==> src/rtl/uart_baud_gen.sv <==
// uart_baud_gen: from a runtime divisor, makes a 3-per-bit centred RX sample strobe and a 1-per-bit TX strobe.
module uart_baud_gen #(
    parameter int DIV_W = 16
) (
    input  logic             i_clk,
    input  logic             i_rst,
    input  logic             i_en,
    input  logic [DIV_W-1:0] i_divisor,
    input  logic             i_rxsync,
    output logic             o_rxpulse,
    output logic             o_txpulse
);
    logic             run;
    logic [DIV_W-1:0] div_in, rx_cnt, tx_cnt, rx_div, tx_div, rx_deff, tx_deff;
    logic [3:0]       rx_ph, tx_ph;
    logic             rx_clr, tx_clr, rx_tick, tx_tick;
    // The divisor seen in a count-0 cycle governs that whole tick, so use it directly there.
    always_comb begin
        div_in  = (i_divisor == '0) ? DIV_W'(1) : i_divisor;
        rx_deff = (rx_cnt == '0) ? div_in : rx_div;
        tx_deff = (tx_cnt == '0) ? div_in : tx_div;
        rx_tick = rx_cnt == rx_deff - DIV_W'(1);
        tx_tick = tx_cnt == tx_deff - DIV_W'(1);
        tx_clr  = !i_en || !run;
        rx_clr  = tx_clr || i_rxsync;
    end
    // The first enabled edge after reset or re-enable acts as a restart, so count 0 is the following cycle.
    always_ff @(posedge i_clk or posedge i_rst) begin
        if (i_rst) begin
            run       <= 1'b0;
            rx_cnt    <= '0;
            tx_cnt    <= '0;
            rx_div    <= '0;
            tx_div    <= '0;
            rx_ph     <= '0;
            tx_ph     <= '0;
            o_rxpulse <= 1'b0;
            o_txpulse <= 1'b0;
        end else begin
            run <= i_en;
            if (i_en && rx_cnt == '0) rx_div <= div_in;
            if (i_en && tx_cnt == '0) tx_div <= div_in;
            rx_cnt    <= (rx_clr || rx_tick) ? '0 : rx_cnt + DIV_W'(1);
            tx_cnt    <= (tx_clr || tx_tick) ? '0 : tx_cnt + DIV_W'(1);
            rx_ph     <= rx_clr ? 4'd0 : rx_ph + 4'(rx_tick);
            tx_ph     <= tx_clr ? 4'd0 : tx_ph + 4'(tx_tick);
            o_rxpulse <= !rx_clr && rx_tick && (rx_ph inside {[4'd7:4'd9]});
            o_txpulse <= !tx_clr && tx_tick && (tx_ph == 4'd15);
        end
    end
endmodule

==> config.mk <==
export PLATFORM = asap7
export DESIGN_NAME = uart_baud_gen
export DESIGN_NICKNAME = d
export VERILOG_FILES = /design/src/rtl/uart_baud_gen.sv
export SDC_FILE = /design/constraint.sdc
export NUM_CORES = 1
export LEC_CHECK = 0
export BUFFER_PORTS_ARGS = -buffer_cell BUFx2_ASAP7_75t_R
export CAP_MARGIN = 20
export CORE_MARGIN = 1
export CORE_UTILIZATION = 30
export CORNER = BC
export DETAILED_ROUTE_END_ITERATION = 10
export PLACE_DENSITY_LB_ADDON = 0.25
export SLEW_MARGIN = 10
export SYNTH_ARGS = -nofsm -noshare
export SYNTH_HDL_FRONTEND = slang
export SYNTH_SLANG_ARGS = --single-unit
export TNS_END_PERCENT = 100
==> constraint.sdc <==
# times in ps, capacitances in fF
create_clock -name i_clk -period 490 [get_ports i_clk]
set_input_delay 0 -clock i_clk [delete_from_list [all_inputs] [get_ports i_clk]]
set_output_delay 0 -clock i_clk [all_outputs]
set_load 3 [all_outputs]
==> asap7_excerpts/config.mk <==
# Some lines of asap7/config.mk
# A value set with ?= is a default, which the design's own settings replace.
export DONT_USE_CELLS          = *x1p*_ASAP7* *xp*_ASAP7*
export DONT_USE_CELLS          += SDF* ICG*
export MIN_ROUTING_LAYER       ?= M2
export MIN_CLK_ROUTING_LAYER   ?= M4
export MAX_ROUTING_LAYER       ?= M7
==> asap7_excerpts/tech.lef <==
# Some lines of asap7/lef/asap7_tech_1x_201209.lef
LAYER M1
  TYPE ROUTING ;
  DIRECTION VERTICAL ;
  PITCH 0.036 ;
  WIDTH 0.018 ;
END M1
LAYER M2
  TYPE ROUTING ;
  DIRECTION HORIZONTAL ;
  WIDTH 0.018 ;
  PITCH 0.045 0.036 ;
END M2
LAYER M3
  TYPE ROUTING ;
  DIRECTION VERTICAL ;
  PITCH 0.036 ;
  WIDTH 0.018 ;
END M3
LAYER M4
  TYPE ROUTING ;
  DIRECTION HORIZONTAL ;
  PITCH 0.048 ;
  WIDTH 0.024 ;
END M4
LAYER M5
  TYPE ROUTING ;
  DIRECTION VERTICAL ;
  PITCH 0.048 ;
  WIDTH 0.024 ;
END M5
LAYER M6
  TYPE ROUTING ;
  DIRECTION HORIZONTAL ;
  PITCH 0.064 ;
  WIDTH 0.032 ;
END M6
LAYER M7
  TYPE ROUTING ;
  DIRECTION VERTICAL ;
  PITCH 0.064 ;
  WIDTH 0.032 ;
  TYPE ROUTING ;
  DIRECTION VERTICAL ;
END M7
# Some lines of asap7/lef/asap7sc7p5t_28_R_1x_220121a.lef
SITE asap7sc7p5t
  CLASS CORE ;
  SIZE 0.054 BY 0.270 ;
END asap7sc7p5t
==> asap7_excerpts/setRC.tcl <==
# Some lines of asap7/setRC.tcl
# kohm/um and fF/um, for estimates until the routed wires are extracted.
set_layer_rc -layer M2 -resistance 4.62311E-02 -capacitance 1.84542E-01
set_layer_rc -layer M3 -resistance 3.63251E-02 -capacitance 1.53955E-01
set_layer_rc -layer M4 -resistance 2.03083E-02 -capacitance 1.89434E-01
set_layer_rc -layer M5 -resistance 1.93005E-02 -capacitance 1.71593E-01
set_layer_rc -layer M6 -resistance 1.18619E-02 -capacitance 1.76146E-01
set_layer_rc -layer M7 -resistance 1.25311E-02 -capacitance 1.47030E-01
set_wire_rc -signal -resistance 3.23151E-02 -capacitance 1.73323E-01
set_wire_rc -clock -resistance 5.13971E-02 -capacitance 1.44549E-01
==> asap7_excerpts/cells.lib <==
/* Excerpt of the cell library that the flow read, with its values unchanged. It holds, for a
   selection of cell families, the type with the most instances after synthesis (run 1). Some cells
   of the worst setup path after layout (run 1) are included. Some of that path's arcs have their
   delay table, with only the index points near the path's slews and loads. Where several tables fit
   an arc's edges, the slowest sets its delay; tables that set no delay on this path are left out.
   The other tables are samples, cut to their first index points. Units and nominal conditions, the
   same in each file, are given once. Other cells, attributes and tables are omitted. */
/* asap7/lib/NLDM/asap7sc7p5t_AO_RVT_FF_nldm_211120.lib.gz */
library (asap7sc7p5t_AO_RVT_FF_nldm_211120) {
  delay_model : table_lookup;
  capacitive_load_unit (1,ff);
  leakage_power_unit : "1pW";
  time_unit : "1ps";
  voltage_unit : "1V";
  nom_temperature : 0;
  nom_voltage : 0.77;
  operating_conditions (PVT_0P77V_0C) {
    process : 1;
    temperature : 0;
    voltage : 0.77;
  }
  lu_table_template (delay_template_7x7_x1) {
    variable_1 : input_net_transition;
    variable_2 : total_output_net_capacitance;
  }
  cell (AO22x2_ASAP7_75t_R) {
    area : 0.1458;
    pin (Y) {
      direction : output;
      function : "(A1 * A2) + (B1 * B2)";
      timing () {
        related_pin : "B1";
        timing_sense : positive_unate;
        timing_type : combinational;
        when : "(!A1 * A2 * B2)";
        cell_fall (delay_template_7x7_x1) {
          index_1 ("5, 10, 20");
          index_2 ("2.88, 5.76, 11.52");
          values ( \
            "21.364, 25.5227, 32.8112", \
            "22.7792, 26.9496, 34.2427", \
            "25.9572, 30.1263, 37.3798" \
          );
        }
      }
    }
    pin (A1) {
      direction : input;
      capacitance : 0.572704;
    }
    pin (A2) {
      direction : input;
      capacitance : 0.622443;
    }
    pin (B1) {
      direction : input;
      capacitance : 0.609381;
    }
    pin (B2) {
      direction : input;
      capacitance : 0.648766;
    }
  }
}
/* asap7/lib/NLDM/asap7sc7p5t_INVBUF_RVT_FF_nldm_220122.lib.gz */
library (asap7sc7p5t_INVBUF_RVT_FF_nldm_211120) {
  cell (INVx1_ASAP7_75t_R) {
    area : 0.04374;
    leakage_power () {
      value : 32.6162;
    }
    pin (Y) {
      direction : output;
      function : "!A";
    }
    pin (A) {
      direction : input;
      capacitance : 0.683716;
    }
  }
}
/* asap7/lib/NLDM/asap7sc7p5t_OA_RVT_FF_nldm_211120.lib.gz */
library (asap7sc7p5t_OA_RVT_FF_nldm_211120) {
  cell (OA21x2_ASAP7_75t_R) {
    area : 0.10206;
    leakage_power () {
      value : 118.393;
    }
    pin (Y) {
      direction : output;
      function : "(A1 * B) + (A2 * B)";
    }
    pin (A1) {
      direction : input;
      capacitance : 0.618357;
    }
    pin (A2) {
      direction : input;
      capacitance : 0.64849;
    }
    pin (B) {
      direction : input;
      capacitance : 0.636321;
    }
  }
}
/* asap7/lib/NLDM/asap7sc7p5t_SIMPLE_RVT_FF_nldm_211120.lib.gz */
library (asap7sc7p5t_SIMPLE_RVT_FF_nldm_250407) {
  lu_table_template (delay_template_7x7) {
    variable_1 : input_net_transition;
    variable_2 : total_output_net_capacitance;
  }
  power_lut_template (power_template_7x7) {
    variable_1 : input_transition_time;
    variable_2 : total_output_net_capacitance;
  }
  cell (AND2x2_ASAP7_75t_R) {
    area : 0.08748;
    pin (Y) {
      direction : output;
      function : "(A * B)";
      timing () {
        related_pin : "B";
        timing_sense : positive_unate;
        timing_type : combinational;
        cell_fall (delay_template_7x7) {
          index_1 ("40, 80");
          index_2 ("5.76, 11.52");
          values ( \
            "29.8863, 36.932", \
            "37.0757, 44.2087" \
          );
        }
      }
    }
    pin (A) {
      direction : input;
      capacitance : 0.565527;
    }
    pin (B) {
      direction : input;
      capacitance : 0.577011;
    }
  }
  cell (AND4x1_ASAP7_75t_R) {
    area : 0.10206;
    pin (Y) {
      direction : output;
      function : "(A * B * C * D)";
      timing () {
        related_pin : "C";
        timing_sense : positive_unate;
        timing_type : combinational;
        cell_rise (delay_template_7x7) {
          index_1 ("40, 80");
          index_2 ("1.44, 2.88, 5.76");
          values ( \
            "28.5882, 33.5261, 42.048", \
            "32.1489, 37.1619, 45.7675" \
          );
        }
      }
    }
    pin (A) {
      direction : input;
      capacitance : 0.65759;
    }
    pin (B) {
      direction : input;
      capacitance : 0.613859;
    }
    pin (C) {
      direction : input;
      capacitance : 0.612111;
    }
    pin (D) {
      direction : input;
      capacitance : 0.630056;
    }
  }
  cell (NAND2x1_ASAP7_75t_R) {
    area : 0.08748;
    cell_leakage_power : 73.0228;
    leakage_power () {
      value : 73.0228;
    }
    pin (Y) {
      direction : output;
      function : "(!A) + (!B)";
      timing () {
        related_pin : "B";
        timing_sense : negative_unate;
        timing_type : combinational;
        cell_fall (delay_template_7x7) {
          index_1 ("5, 10, 20");
          index_2 ("11.52, 23.04");
          values ( \
            "26.994, 50.1675", \
            "28.5445, 51.6913", \
            "31.6101, 54.7895" \
          );
        }
      }
      internal_power () {
        related_pin : "B";
        rise_power (power_template_7x7) {
          index_1 ("5, 10");
          index_2 ("0.72, 1.44");
          values ( \
            "0.258992, 0.283162", \
            "0.236216, 0.257186" \
          );
        }
      }
    }
    pin (A) {
      direction : input;
      capacitance : 1.07898;
    }
    pin (B) {
      direction : input;
      capacitance : 1.08055;
    }
  }
  cell (OR3x1_ASAP7_75t_R) {
    area : 0.08748;
    cell_leakage_power : 72.8067;
    leakage_power () {
      value : 72.8067;
    }
    pin (Y) {
      direction : output;
      function : "(A) + (B) + (C)";
      timing () {
        related_pin : "B";
        timing_sense : positive_unate;
        timing_type : combinational;
        cell_fall (delay_template_7x7) {
          index_1 ("40, 80, 160, 320");
          index_2 ("0.72, 1.44, 2.88");
          values ( \
            "25.9875, 28.6273, 33.0291", \
            "31.447, 34.216, 38.7115", \
            "40.3625, 43.3191, 47.9924", \
            "54.7927, 58.0733, 63.2417" \
          );
        }
      }
    }
    pin (A) {
      direction : input;
      capacitance : 0.653695;
    }
    pin (B) {
      direction : input;
      capacitance : 0.613187;
    }
    pin (C) {
      direction : input;
      capacitance : 0.646268;
    }
  }
  cell (XNOR2x2_ASAP7_75t_R) {
    area : 0.16038;
    pin (Y) {
      direction : output;
      function : "(A * B) + (!A * !B)";
      timing () {
        related_pin : "A";
        timing_sense : positive_unate;
        timing_type : combinational;
        when : "B";
        cell_fall (delay_template_7x7) {
          index_1 ("20, 40, 80");
          index_2 ("1.44, 2.88");
          values ( \
            "22.6129, 25.1896", \
            "26.4288, 29.0788", \
            "32.181, 34.9528" \
          );
        }
      }
    }
    pin (A) {
      direction : input;
      capacitance : 1.08224;
    }
    pin (B) {
      direction : input;
      capacitance : 1.01434;
    }
  }
}
/* asap7/lib/NLDM/asap7sc7p5t_SEQ_RVT_FF_nldm_220123.lib */
library (asap7sc7p5t_SEQ_RVT_FF_nldm_220123) {
  lu_table_template (delay_template_7x7) {
    variable_1 : input_net_transition;
    variable_2 : total_output_net_capacitance;
  }
  power_lut_template (passive_power_template_7x1) {
    variable_1 : input_transition_time;
  }
  cell (DFFASRHQNx1_ASAP7_75t_R) {
    area : 0.37908;
    leakage_power () {
      value : 190.671;
    }
    pin (QN) {
      direction : output;
      function : "IQN";
      timing () {
        related_pin : "CLK";
        timing_sense : non_unate;
        timing_type : rising_edge;
        cell_rise (delay_template_7x7) {
          index_1 ("10, 20, 40");
          index_2 ("5.76, 11.52, 23.04");
          values ( \
            "57.5094, 74.0094, 104.727", \
            "60.2201, 76.7139, 107.432", \
            "64.1477, 80.6348, 111.372" \
          );
        }
      }
    }
    pin (CLK) {
      direction : input;
      capacitance : 0.503152;
      internal_power () {
        when : "(!D * !RESETN * !SETN * !QN)";
        rise_power (passive_power_template_7x1) {
          index_1 ("5, 10, 20");
          values ( \
            "0.3345, 0.32966, 0.324972" \
          );
        }
      }
    }
    pin (D) {
      direction : input;
      capacitance : 0.623429;
    }
    pin (RESETN) {
      direction : input;
      capacitance : 0.802909;
    }
    pin (SETN) {
      direction : input;
      capacitance : 1.16446;
    }
    ff (IQN,IQNN) {
      clear : "!SETN";
      clocked_on : "CLK";
      next_state : "!D";
      preset : "!RESETN";
    }
  }
}
## Yosys cells after proc, flatten, opt, wreduce, memory -nomap -nowiden

Index checks and enable logic that the tools add are counted.

| word-level totals | value |
|---|---|
| register bits | 75 |
| output and inout bits | 2 |
| logic and storage cells | 45 |
| bits of input ports | 20 |

| operators by class | value |
|---|---|
| $add $sub $neg | 6 |
| muxes and demuxes | 7 |
| equal/unequal tests | 3 |
| $lt $le $gt $ge | 2 |
| reductions and logical operators | 18 |

Operators with widths:

| operator | count |
|---|---|
| 2-to-1 mux 16 bit | 5 |
| zero test 16 bit | 3 |
| adder 16 x 1 -> 16 bit (second input constant) | 2 |
| == test 16 bit | 2 |
| subtractor 16 x 1 -> 16 bit (second input constant) | 2 |
| adder 4 x 1 -> 4 bit | 2 |
| 2-to-1 mux 4 bit | 2 |
| logical AND 1 bit | 7 |
| == test 4 bit (second input constant) | 1 |
| >= comparator 4 x 3 -> 1 bit (second input constant) | 1 |
| <= comparator 4 bit (second input constant) | 1 |
| zero test 1 bit | 4 |
| logical OR 1 bit | 4 |

## Depth between registers and ports, before layout

Gate-level depths: netlist (run 1).

| logic depth | value |
|---|---|
| depth in word-level cells | 7 |
| depth in mapped cells | 14 |
| depth with buffers taken out | 10 |

## Least setup slack after synthesis (run 1)

OpenSTA, ideal clock, no wires.

| timing path | value |
|---|---|
| kind | register to register |
| start | reg rx_cnt[4] |
| end | reg rx_ph[2] |
| library setup time | 15.2 ps |
| period minus slack after synthesis | 372.9 ps |
| arrival time | 357.7 ps |
| slack | 117.1 ps |
| data required time | 474.8 ps |
| buffers on the path | 3 |
| stages on the path, launching flop included | 14 |
| path through | DFFASRHQNx1 AND4x1 NAND2x1 BUFx2 OR3x1 AO22x2 BUFx6f OR4x1 OA211x2 OR5x1 OR5x1 BUFx6f OR5x1 OAI21x1 |

| between the ends | value |
|---|---|
| cells in the longest elaborated chain, start to end | 6 |

RTL lines:

| element | RTL line | text |
|---|---|---|
| start: declaration | 14 | `logic [DIV_W-1:0] div_in, rx_cnt, tx_cnt, rx_div, tx_div, rx_deff, tx_deff;` |
| start signal: assignment | 43 | `rx_cnt <= (rx_clr \|\| rx_tick) ? '0 : rx_cnt + DIV_W'(1);` |
| zero test 16 bit | 20 | `rx_deff = (rx_cnt == '0) ? div_in : rx_div;` |
| 2-to-1 mux 16 bit | 20 |  |
| subtractor 16 x 1 -> 16 bit | 22 | `rx_tick = rx_cnt == rx_deff - DIV_W'(1);` |
| == test 16 bit * | 22 |  |
| adder 4 x 1 -> 4 bit * | 45 | `rx_ph <= rx_clr ? 4'd0 : rx_ph + 4'(rx_tick);` |
| 2-to-1 mux 4 bit * | 45 |  |
| end signal: assignment | 45 |  |
| end: declaration | 15 | `logic [3:0] rx_ph, tx_ph;` |

Every way passes the cells marked *; elsewhere a longest branch is shown, timed or not.
A chain may end at the register's enable or synchronous reset.

## Worst setup path in the final report (run 1)

| timing path | value |
|---|---|
| start | reg rx_cnt[4] |
| end | reg rx_cnt[14] |

| between the ends | value |
|---|---|
| cells in the longest elaborated chain, start to end | 6 |
| elaborated cells on any way between the ends | 7 |
| classes of those cells | 2 x add/sub; 1 x eq/ne; 2 x mux; 2 x reduce/logical |

RTL lines:

| element | RTL line |
|---|---|
| zero test 16 bit | 20 |
| 2-to-1 mux 16 bit | 20 |
| subtractor 16 x 1 -> 16 bit | 22 |
| == test 16 bit | 22 |
| logical OR 1 bit | 43 |
| 2-to-1 mux 16 bit * | 43 |

Marked as above.

## Use of the excerpt's cells after synthesis (run 1)

Instances and area:

| cell | count | area of all instances (µm²) |
|---|---|---|
| DFFASRHQNx1 | 75 | 28.431 |
| NAND2x1 | 66 | 5.774 |
| OR3x1 | 55 | 4.811 |
| OA21x2 | 52 | 5.307 |
| INVx1 | 50 | 2.187 |
| AND2x2 | 35 | 3.062 |
| XNOR2x2 | 29 | 4.651 |
| AND4x1 | 17 | 1.735 |
| AO22x2 | 1 | 0.146 |
| other types (34) | 302 | 32.776 |
| all cells | 682 | 88.880 |

## Cell delays on the worst setup path of the routed design (run 1)

Extracted parasitics: loads include the wires, and delays are computed at the effective capacitance, not at the whole load.

| launch | value |
|---|---|
| kind | register to register |
| launch clock arrival | 48.1 ps |

Arcs:

| cell | pins | edge in and out | input wire delay (ps) | slew at the input (ps) | fanout | output load (fF) | arc delay (ps) | arrival at the output (ps) |
|---|---|---|---|---|---|---|---|---|
| DFFASRHQNx1 | CLK to QN | rise to rise | 0.0 | 18.9 | 7 | 6.36 | 61.1 | 109.2 |
| AND4x1 | C to Y | rise to rise | 1.2 | 48.7 | 2 | 1.78 | 30.5 | 140.9 |
| NAND2x1 | B to Y | rise to fall | 0.1 | 17.5 | 20 | 18.04 | 40.1 | 181.1 |
| OR3x1 | B to Y | fall to fall | 5.2 | 92.2 | 3 | 2.45 | 38.7 | 225.0 |
| AO22x2 | B1 to Y | fall to fall | 0.2 | 18.9 | 12 | 8.56 | 32.9 | 258.1 |
| OR5x1 | B to Y | fall to fall | 0.9 | 27.3 | 2 | 2.58 | 39.2 | 298.2 |
| XNOR2x2 | A to Y | fall to fall | 0.4 | 22.3 | 1 | 0.64 | 21.6 | 320.2 |
| OR5x1 | D to Y | fall to fall | 0.0 | 6.6 | 1 | 0.67 | 31.1 | 351.3 |
| OR5x1 | E to Y | fall to fall | 0.1 | 10.8 | 11 | 9.91 | 58.6 | 410.0 |
| AND2x2 | B to Y | fall to fall | 1.1 | 61.0 | 13 | 10.68 | 39.0 | 450.1 |
| AND2x2 | A to Y | fall to fall | 1.5 | 32.9 | 1 | 0.67 | 22.0 | 473.5 |

| at the end point | value |
|---|---|
| arrival time | 473.5 ps |
| data required time | 535.0 ps |
| slack | 61.5 ps |

==> run metrics, run 1 <==
cell taking the most area after synthesis DFFASRHQNx1; DR WL M3 1040 um; final HPWL from detailed placement 1540 um; CP Class register to register; area delta synth->final 14.6%; syn_area_per_cell 0.130 um2; Root Buffer BUFx4; reg2reg end rx_cnt[14]; CP Launch Type register; register area share after synthesis 32.0%; Synth cell types 43; max capacitance violation total 0; Slew @ Worst Pin approximately 180 ps; Clk pin slew, worst setup/hold paths 19 ps; minimum clock period 429 ps; IO Pins 22; Final nets 848; die extent in y 19.2 um; routed vias 6,843; initial core utilization 30.4%; largest net degree at the start of global routing 53; worst endpoint data arrival time 474 ps; final setup fails 0; Req. time, crit path 535 ps; Reg2Reg Setup Slack 61 ps; #FFs+latches synth 75; WL M2 939 um; Clock Path Buffers 2; core footprint roughly 290 um2; die area 369 um2; area of the multi-input gates between 50 and 60 um2; Skew-Pair Late Insertion Delay 49 ps; synthesis warning total 1; Max Fclk 2330 MHz; fillers 1,451; outcome completed; Area contributors post-synth DFFASRHQNx1 32%, NAND2x1 6.5%, OA21x2 6.0%; All-Layer GR Usage 7.10%; asr flop ratio synth 100%; Max VDD drop 1.46 mV; Placer Congestion 0.582; Post-Route WL 2130 um; Buffers on Ports 21; CP endpoint kind register; RSZ-0062 raised after global routing false; setup TNS 0 ps; H-Tree Depth 3; Max Slew Vio Count 0; CTS tree done; Commonest cells post-synth 75 x DFFASRHQNx1, 66 x NAND2x1, 55 x OR3x1; Cell Area, Synth 88.9 um2; Layout Skew 4.28 ps; first-pass GRT wire length 3280 um; TritonCTS Buffers 9; Post-CTS Setup Repair Bufs 0; leading cell type by number of instances after synthesis DFFASRHQNx1; post-synth top area share 32.0%; vias in the first global route 6,064; Via density 7.14; sequential cell area 28.4 um2; Residual DRC 0; Hold Fails Final Rpt 0; share of cells above drive strength 1 36.7%; TritonRoute pass-1 iters 3; P_leak 55.8 nW; Remaining Overflow, GRT 0; worst rel slew slack a little under half; Post-DRT Antenna Nets 0; sinks on the clock net 75; power per cell area 5520 nW/um2; Die Wd ~19 um; Post-Syn Instances 682; prevailing post-synth register cell DFFASRHQNx1; FF-to-FF Start rx_cnt[4]; n_diodes 0; fin cells 959; period utilization roughly 87%; drt initial violations 199; CP max FO 20; r2r worst-path depth 10; WL/cell 2.22 um; Post-Place Cells 875; min-delay worst type primary input to asynchronous set/reset pin; Row Count 63; # resized after CTS 0; DR WL M4 around 120 um
kinds of logic after synthesis:
family	after synthesis	share of synthesized area, %
compound gates	154	19.4
xor+xnor	47	8.50
buf+inv	81	5.68
flops	75	32.0
other cells	1	0.0492
simple gates	324	34.4
state kept, by name, indices dropped and copies added (netlist names):
name and flops:
o_rxpulse 1, o_txpulse 1, run 1, rx_cnt 16, rx_div 16, rx_ph 4
tx_cnt 16, tx_div 16, tx_ph 4
how the worst max path moves through the flow:
stage                 endpoint       from  slack [ps]  cells past startpoint
floorplan             rx_ph[2]  rx_cnt[4]         117                     13
global placement    rx_cnt[14]  rx_cnt[4]          72                     10
detailed placement  rx_cnt[14]  rx_cnt[4]          68                     10
CTS                 rx_cnt[14]  rx_cnt[4]          65                     10
global route        rx_cnt[14]  rx_cnt[4]          49                     10
finish              rx_cnt[14]  rx_cnt[4]          61                     10
worst max-delay path, cell delays in order, from the launching register on:
cell         delay, ps
DFFASRHQNx1         61
AND4x1              30
NAND2x1             40
OR3x1               39
AO22x2              33
OR5x1               39
XNOR2x2             22
OR5x1               31
OR5x1               59
AND2x2              39
AND2x2              22
stage by stage:
step / power, mW / setup WS, ps / hold slack [ps] / util [%] / area (um2)
floorplan: 0.341 / 117 / -9.97 / - / 92.1
global placement: 0.362 / 71.6 / 17.2 / 32.5 / 94.8
detailed placement: 0.361 / 68.2 / 18.2 / 32.5 / 94.8
CTS: 0.565 / 65.0 / 0.245 / 34.9 / 102
global route: 0.582 / 48.8 / 0.0690 / 34.9 / 102
finish: 0.562 / 61.5 / 0.945 / 34.9 / 102
per-layer routing:
layer / share of wire [%] / global-route usage, % / up-vias
M7: 0 / 0 / -
M1: - / - / 2630
M5: 1.6 / 1.63 / 0
M2: 44 / 17.8 / 3898
M4: 5.5 / 0.993 / 28
M6: 0 / 0 / 0
M3: 49 / 14.1 / 287
timing repair:
action | in CTS | in global routing
hold buffers | 68 | 0
setup endpoints to repair | 0 | 0
hold endpoints to repair | 62 | 0
final cells by class:
type	count	share of cell area (%)
clock buffer	14	1.88
clock inverter	2	0.158
inverter	50	2.16
multi-input combinational	525	54.4
sequential	75	27.9
tap	126	3.61
tie	75	3.22
timing repair buffer	92	6.69
layout by cell type, fill, tap and decap left out, types with 15 or more instances in the layout:
master / count
AND3x1: 40
INVx1: 49
OR3x1: 55
AND4x1: 17
OR4x1: 22
OA21x2: 52
BUFx2: 89
OR2x2: 32
NAND2x1: 66
XNOR2x2: 29
DFFASRHQNx1: 75
OAI21x1: 17
AND2x2: 35
TIEHIx1: 75
AO21x1: 37
XOR2x2: 17
NOR2x1: 17
OR5x1: 15
where the power goes:
| part | switching (mW) | internal (mW) | total (mW) |
|---|---|---|---|
| Combinational | 0.0961 | 0.0928 | 0.189 |
| Sequential | 0.0104 | 0.174 | 0.184 |
| Clock | 0.0877 | 0.101 | 0.189 |
| Total | 0.194 | 0.368 | 0.562 |
No activity file was read; power rests on OpenSTA's default activity.
==> inputs of run 2 (changes only) <==
--- a/config.mk
+++ b/config.mk
@@ -10,10 +10,11 @@
 export CORE_MARGIN = 1
 export CORE_UTILIZATION = 30
 export CORNER = BC
+export CTS_BUF_LIST = BUFx4_ASAP7_75t_R BUFx8_ASAP7_75t_R
 export DETAILED_ROUTE_END_ITERATION = 10
 export PLACE_DENSITY_LB_ADDON = 0.25
 export SLEW_MARGIN = 10
 export SYNTH_ARGS = -nofsm -noshare
 export SYNTH_HDL_FRONTEND = slang
 export SYNTH_SLANG_ARGS = --single-unit
-export TNS_END_PERCENT = 100
+export TNS_END_PERCENT = 30
==> run 2 against run 1 <==
Effect of this change: core utilization shrank 0.12 points; register-to-register slack is essentially flat; sequential share of layout area grew 0.096 points; clock power shrank 14%; first-iteration DRC count is the same; non-clock buffer count is the same; worst setup slack lost 0.35 ps; flip-flop and latch count is the same; total power shrank 4.6%; final cell count is the same; die area is the same; critical endpoint unchanged; highest routed layer unchanged.
==> run metrics, run 2 (synthesis results as in run 1) <==
Reg2Reg Setup Slack 61 ps; r2r worst-path depth 10; P_leak 55.4 nW; share of cells above drive strength 1 36.7%; Slew @ Worst Pin 174 ps; Clock Path Buffers 2; final HPWL from detailed placement between 1500 and 2000 um; Skew-Pair Late Insertion Delay a little under 50 ps; Root Buffer BUFx4; CP endpoint kind register; fillers around 1.5k; IO Pins 22; setup TNS 0 ps; period utilization between 80% and 90%; Clk pin slew, worst setup/hold paths roughly 19 ps; Row Count 63; Remaining Overflow, GRT 0; final setup fails 0; CP Launch Type register; die area approximately 370 um2; most common cell after layout, fill and taps aside BUFx2; area of the multi-input gates 55.4 um2; All-Layer GR Usage 7.10%; sinks on the clock net 75; largest net degree at the start of global routing 53; FF-to-FF Start rx_cnt[4]; Max Fclk ~2300 MHz; DR WL M3 1030 um; outcome completed; minimum clock period 429 ps; Overall Power between 500 and 600 uW; Die Wd 19.2 um; Place WS ~68 ps; Top cell by count, worst path OR5x1; WL/cell around 2.2 um; most frequent cells in the layout 89 x BUFx2, 75 x DFFASRHQNx1, 75 x TIEHIx1; Post-DRT Antenna Nets 0; H-Tree Depth 3; n_diodes 0; worst endpoint data arrival time 474 ps; Layout Skew 4.85 ps; initial core utilization between 30 and 40%; Residual DRC 0; sequential cell area 28.4 um2; worst path cell trace AND4x1 -> NAND2x1 -> OR3x1 -> AO22x2 -> OR5x1 -> XNOR2x2 -> OR5x1 -> OR5x1 -> AND2x2 -> AND2x2; Hold Fails Final Rpt 0; Hold WS approximately 0.54 ps; RSZ-0062 raised after global routing false; area delta synth->final 14.2%; max capacitance violation total 0; Max Slew Vio Count 0; power per cell area 5290 nW/um2; reg2reg end rx_cnt[14]; # resized after CTS 0; WL M2 between 900 and 1000 um; Worst path max stage delay around 61 ps; drt initial violations ~200; Via density slightly above 7; vias in the first global route 6,067; routed vias 6,879; Final nets 848; CTS tree done; Crit-path slowest cell DFFASRHQNx1; core footprint 292 um2; setup slack after layout just over 60 ps; DR WL M4 115 um; Post-Route WL 2130 um; Req. time, crit path about 540 ps; Placer Congestion 0.582; min-delay worst type primary input to asynchronous set/reset pin; Max VDD drop 1.46 mV; TritonRoute pass-1 iters 4; first-pass GRT wire length 3280 um; TritonCTS Buffers 9; CP Class register to register; die extent in y 19.2 um; CP max FO 20; Buffers on Ports 21; worst rel slew slack between 40% and 50%; Max Used Layer M5
[run 2: repair_timing]
| item | 4_1_cts | 5_1_grt |
|---|---|---|
| setup buffers | 0 | 0 |
| hold buffers | 68 | 0 |
| endpoints found under the hold margin | 62 | 0 |
[run 2: worst max path at each step]
stage	startpoint	depth (start not counted)	slack, ps	endpoint
after global placement	rx_cnt[4]	10	72	rx_cnt[14]
after floorplan	rx_cnt[4]	13	117	rx_ph[2]
after CTS	rx_cnt[4]	10	65	rx_cnt[14]
after global routing	rx_cnt[4]	10	49	rx_cnt[14]
after detailed placement	rx_cnt[4]	10	68	rx_cnt[14]
final	rx_cnt[4]	10	61	rx_cnt[14]
[run 2: layout make-up]
cell class              instances  area share, %
clock buffers                  12           1.42
clock inverters                 4          0.273
inverters                      50           2.17
multi-input cells             525           54.6
flip-flops and latches         75           28.0
well taps                     126           3.62
tie cells                      75           3.23
repair buffers                 92           6.71
[run 2: worst max-delay path: cells and delay by family, from the launching register on]
family	cells	cell delay [ps]
DFF	1	61
and+or+nand+nor	8	299
xor gates and xnor gates	1	22
AOI/OAI and AO/OA	1	33
[run 2: report_power, final]
part	total, mW	switching [mW]	leakage, nW	internal, mW
combinational	0.189	0.0962	45.9	0.0928
sequential	0.184	0.0105	8.22	0.174
clock	0.163	0.0879	1.32	0.0748
[run 2: per-stage QoR]
step / cells / util (%) / area, um2
CTS: 959 / 34.7 / 101
detailed placement: 875 / 32.5 / 94.8
global placement: 875 / 32.5 / 94.8
finish: 959 / 34.7 / 101
floorplan: 756 / - / 92.1
global route: 959 / 34.7 / 101
[run 2: metal layers]
metal  vias to the layer above  track usage (%)
M3                         295             14.1
M4                          28            0.993
M7                           -                0
M1                        2630                -
M5                           0             1.60
M2                        3926             17.8
M6                           0                0
==> inputs of run 3 (changes only) <==
--- a/config.mk
+++ b/config.mk
@@ -5,7 +5,7 @@
 export SDC_FILE = /design/constraint.sdc
 export NUM_CORES = 1
 export LEC_CHECK = 0
-export BUFFER_PORTS_ARGS = -buffer_cell BUFx2_ASAP7_75t_R
+export BUFFER_PORTS_ARGS = -buffer_cell BUFx3_ASAP7_75t_R
 export CAP_MARGIN = 20
 export CORE_MARGIN = 1
 export CORE_UTILIZATION = 30
==> run 3 against run 2 <==
Effect of this change: the flow now finishes with violations (hold timing); final area is 0.11% higher; sequential power about the same; worst hold slack lost 0.78 ps; global-route usage barely moved; final cell count grew 0.21%; total power fell by 4.7%; critical endpoint is now rx_ph[0]; largest cell class unchanged.
==> run metrics, run 3 (synthesis results as in run 1) <==
Clk pin slew, worst setup/hold paths 19 ps; largest net degree at the start of global routing 53; failing checks hold timing; minimum clock period 429 ps; Max Fclk around 2300 MHz; CP Launch Type register; core footprint 292 um2; Buffers on Ports 21; Placer Congestion 0.585; initial core utilization a little under a third; All-Layer GR Usage 7.06%; Final nets 851; final setup fails 0; Residual DRC 0; worst rel slew slack 46.8%; area delta synth->final 14.3%; Req. time, crit path 524 ps; FF-to-FF Start rx_cnt[8]; most frequent cells in the layout 75 x DFFASRHQNx1, 75 x TIEHIx1, 71 x BUFx2; CP max FO 20; Skew-Pair Late Insertion Delay 49 ps; Row Count between 60 and 70; Clock Path Buffers 2; Reg2Reg Setup Slack 61 ps; Post-Place Cells 875; worst endpoint data arrival time roughly 460 ps; final HPWL from detailed placement about 1500 um; Via density approximately 7; outcome finished with violations; TritonRoute pass-1 iters 4; min-delay worst type primary input to asynchronous set/reset pin; CP endpoint kind register; Root Buffer BUFx4; Remaining Overflow, GRT 0; period utilization 87.6%; sinks on the clock net 75; WL/cell around 2.2 um; P_leak 55.6 nW; CTS tree done; Hold Fails Final Rpt 1; Die Wd between 15 and 20 um; H-Tree Depth 3; Hold WS -0.246 ps; drt initial violations roughly 160; setup TNS 0 ps; IO Pins 22; TritonCTS Buffers 9; Layout Skew 4.39 ps; Post-DRT Antenna Nets 0; vias in the first global route 6,090; Max Slew Vio Count 0; n_diodes 0; DP Area ~95 um2; Slew @ Worst Pin 170 ps; Post-Route WL 2130 um; die area about 370 um2; max capacitance violation total 0; first-pass GRT wire length 3250 um; CP Class register to register; fin cells a little under 1k; Max VDD drop around 1.4 mV; reg2reg end rx_ph[0]; RSZ-0062 raised after global routing false; routed vias a little under 7k; r2r worst-path depth 10; power per cell area 5030 nW/um2; Post-CTS Setup Repair Bufs 0; share of cells above drive strength 1 between 30% and 40%; Post-Layout Inst Area 102 um2; die extent in y 19.2 um
==> run 3: cell types whose count changed in the layout (fill, tap and decap cells not counted) <==
cell,change
BUFx2,-18
BUFx3,+21
BUFx8,-3
INVx2,+2
==> run 3: worst max-delay path by stage <==
stage / to / cells past startpoint / from / slack (ps)
after floorplan: rx_ph[2] / 13 / rx_cnt[4] / 117
after global placement: rx_cnt[14] / 10 / rx_cnt[8] / 70
after detailed placement: rx_cnt[14] / 10 / rx_cnt[4] / 69
after CTS: rx_cnt[14] / 10 / rx_cnt[4] / 65
after global routing: rx_cnt[14] / 10 / rx_cnt[4] / 50
final: rx_ph[0] / 10 / rx_cnt[8] / 61
==> run 3: critical path, stage by stage, from the launching register on <==
cell and delay (ps):
DFFASRHQNx1 63, AND4x1 32, NAND2x1 40, OR3x1 36, AO22x2 33, OR5x1 39, XNOR2x2 21, OR5x1 31
OR5x1 60, XOR2x2 35, AND2x2 14
==> run 3: metrics by stage <==
step                utilization (%)  power, mW  worst slack, ps  hold WS [ps]
CTS                            34.8      0.514             65.4          1.25
global route                   34.8      0.530             50.0         0.682
finish                         34.8      0.511             61.0        -0.246
floorplan                         -      0.341              117         -9.97
detailed placement             32.6      0.363             69.1          16.3
global placement               32.6      0.363             70.1          15.9
==> run 3: repair_timing <==
item	CTS	global route
hold endpoints to repair	64	0
hold buffers	71	0
resized for setup	0	0
==> run 3: layout make-up <==
type	instances	area, um2
sequential	75	28.4
timing repair buffer	95	7.33
tap	126	3.67
clock buffer	9	0.919
fill	1494	191
tie	75	3.28
clock inverter	6	0.394
multi-input combinational	525	55.4
inverter	50	2.20
==> run 3: metal layers <==
metal  track usage, %  share of wire [%]  wire [um]
M2               17.4                 44        929
M3               14.2                 49       1040
M4               1.06                5.9        126
M5               1.60                1.7         37
M6                  0                  0          0
M7                  0                  0          0
==> run 3: where the power goes <==
part / leakage (nW) / switching [mW] / internal, mW / total [mW]
registers: 8.22 / 0.0104 / 0.174 / 0.184
logic: 46.5 / 0.0964 / 0.0947 / 0.191
clock network: 0.930 / 0.0865 / 0.0489 / 0.135
total: 55.6 / 0.193 / 0.318 / 0.511
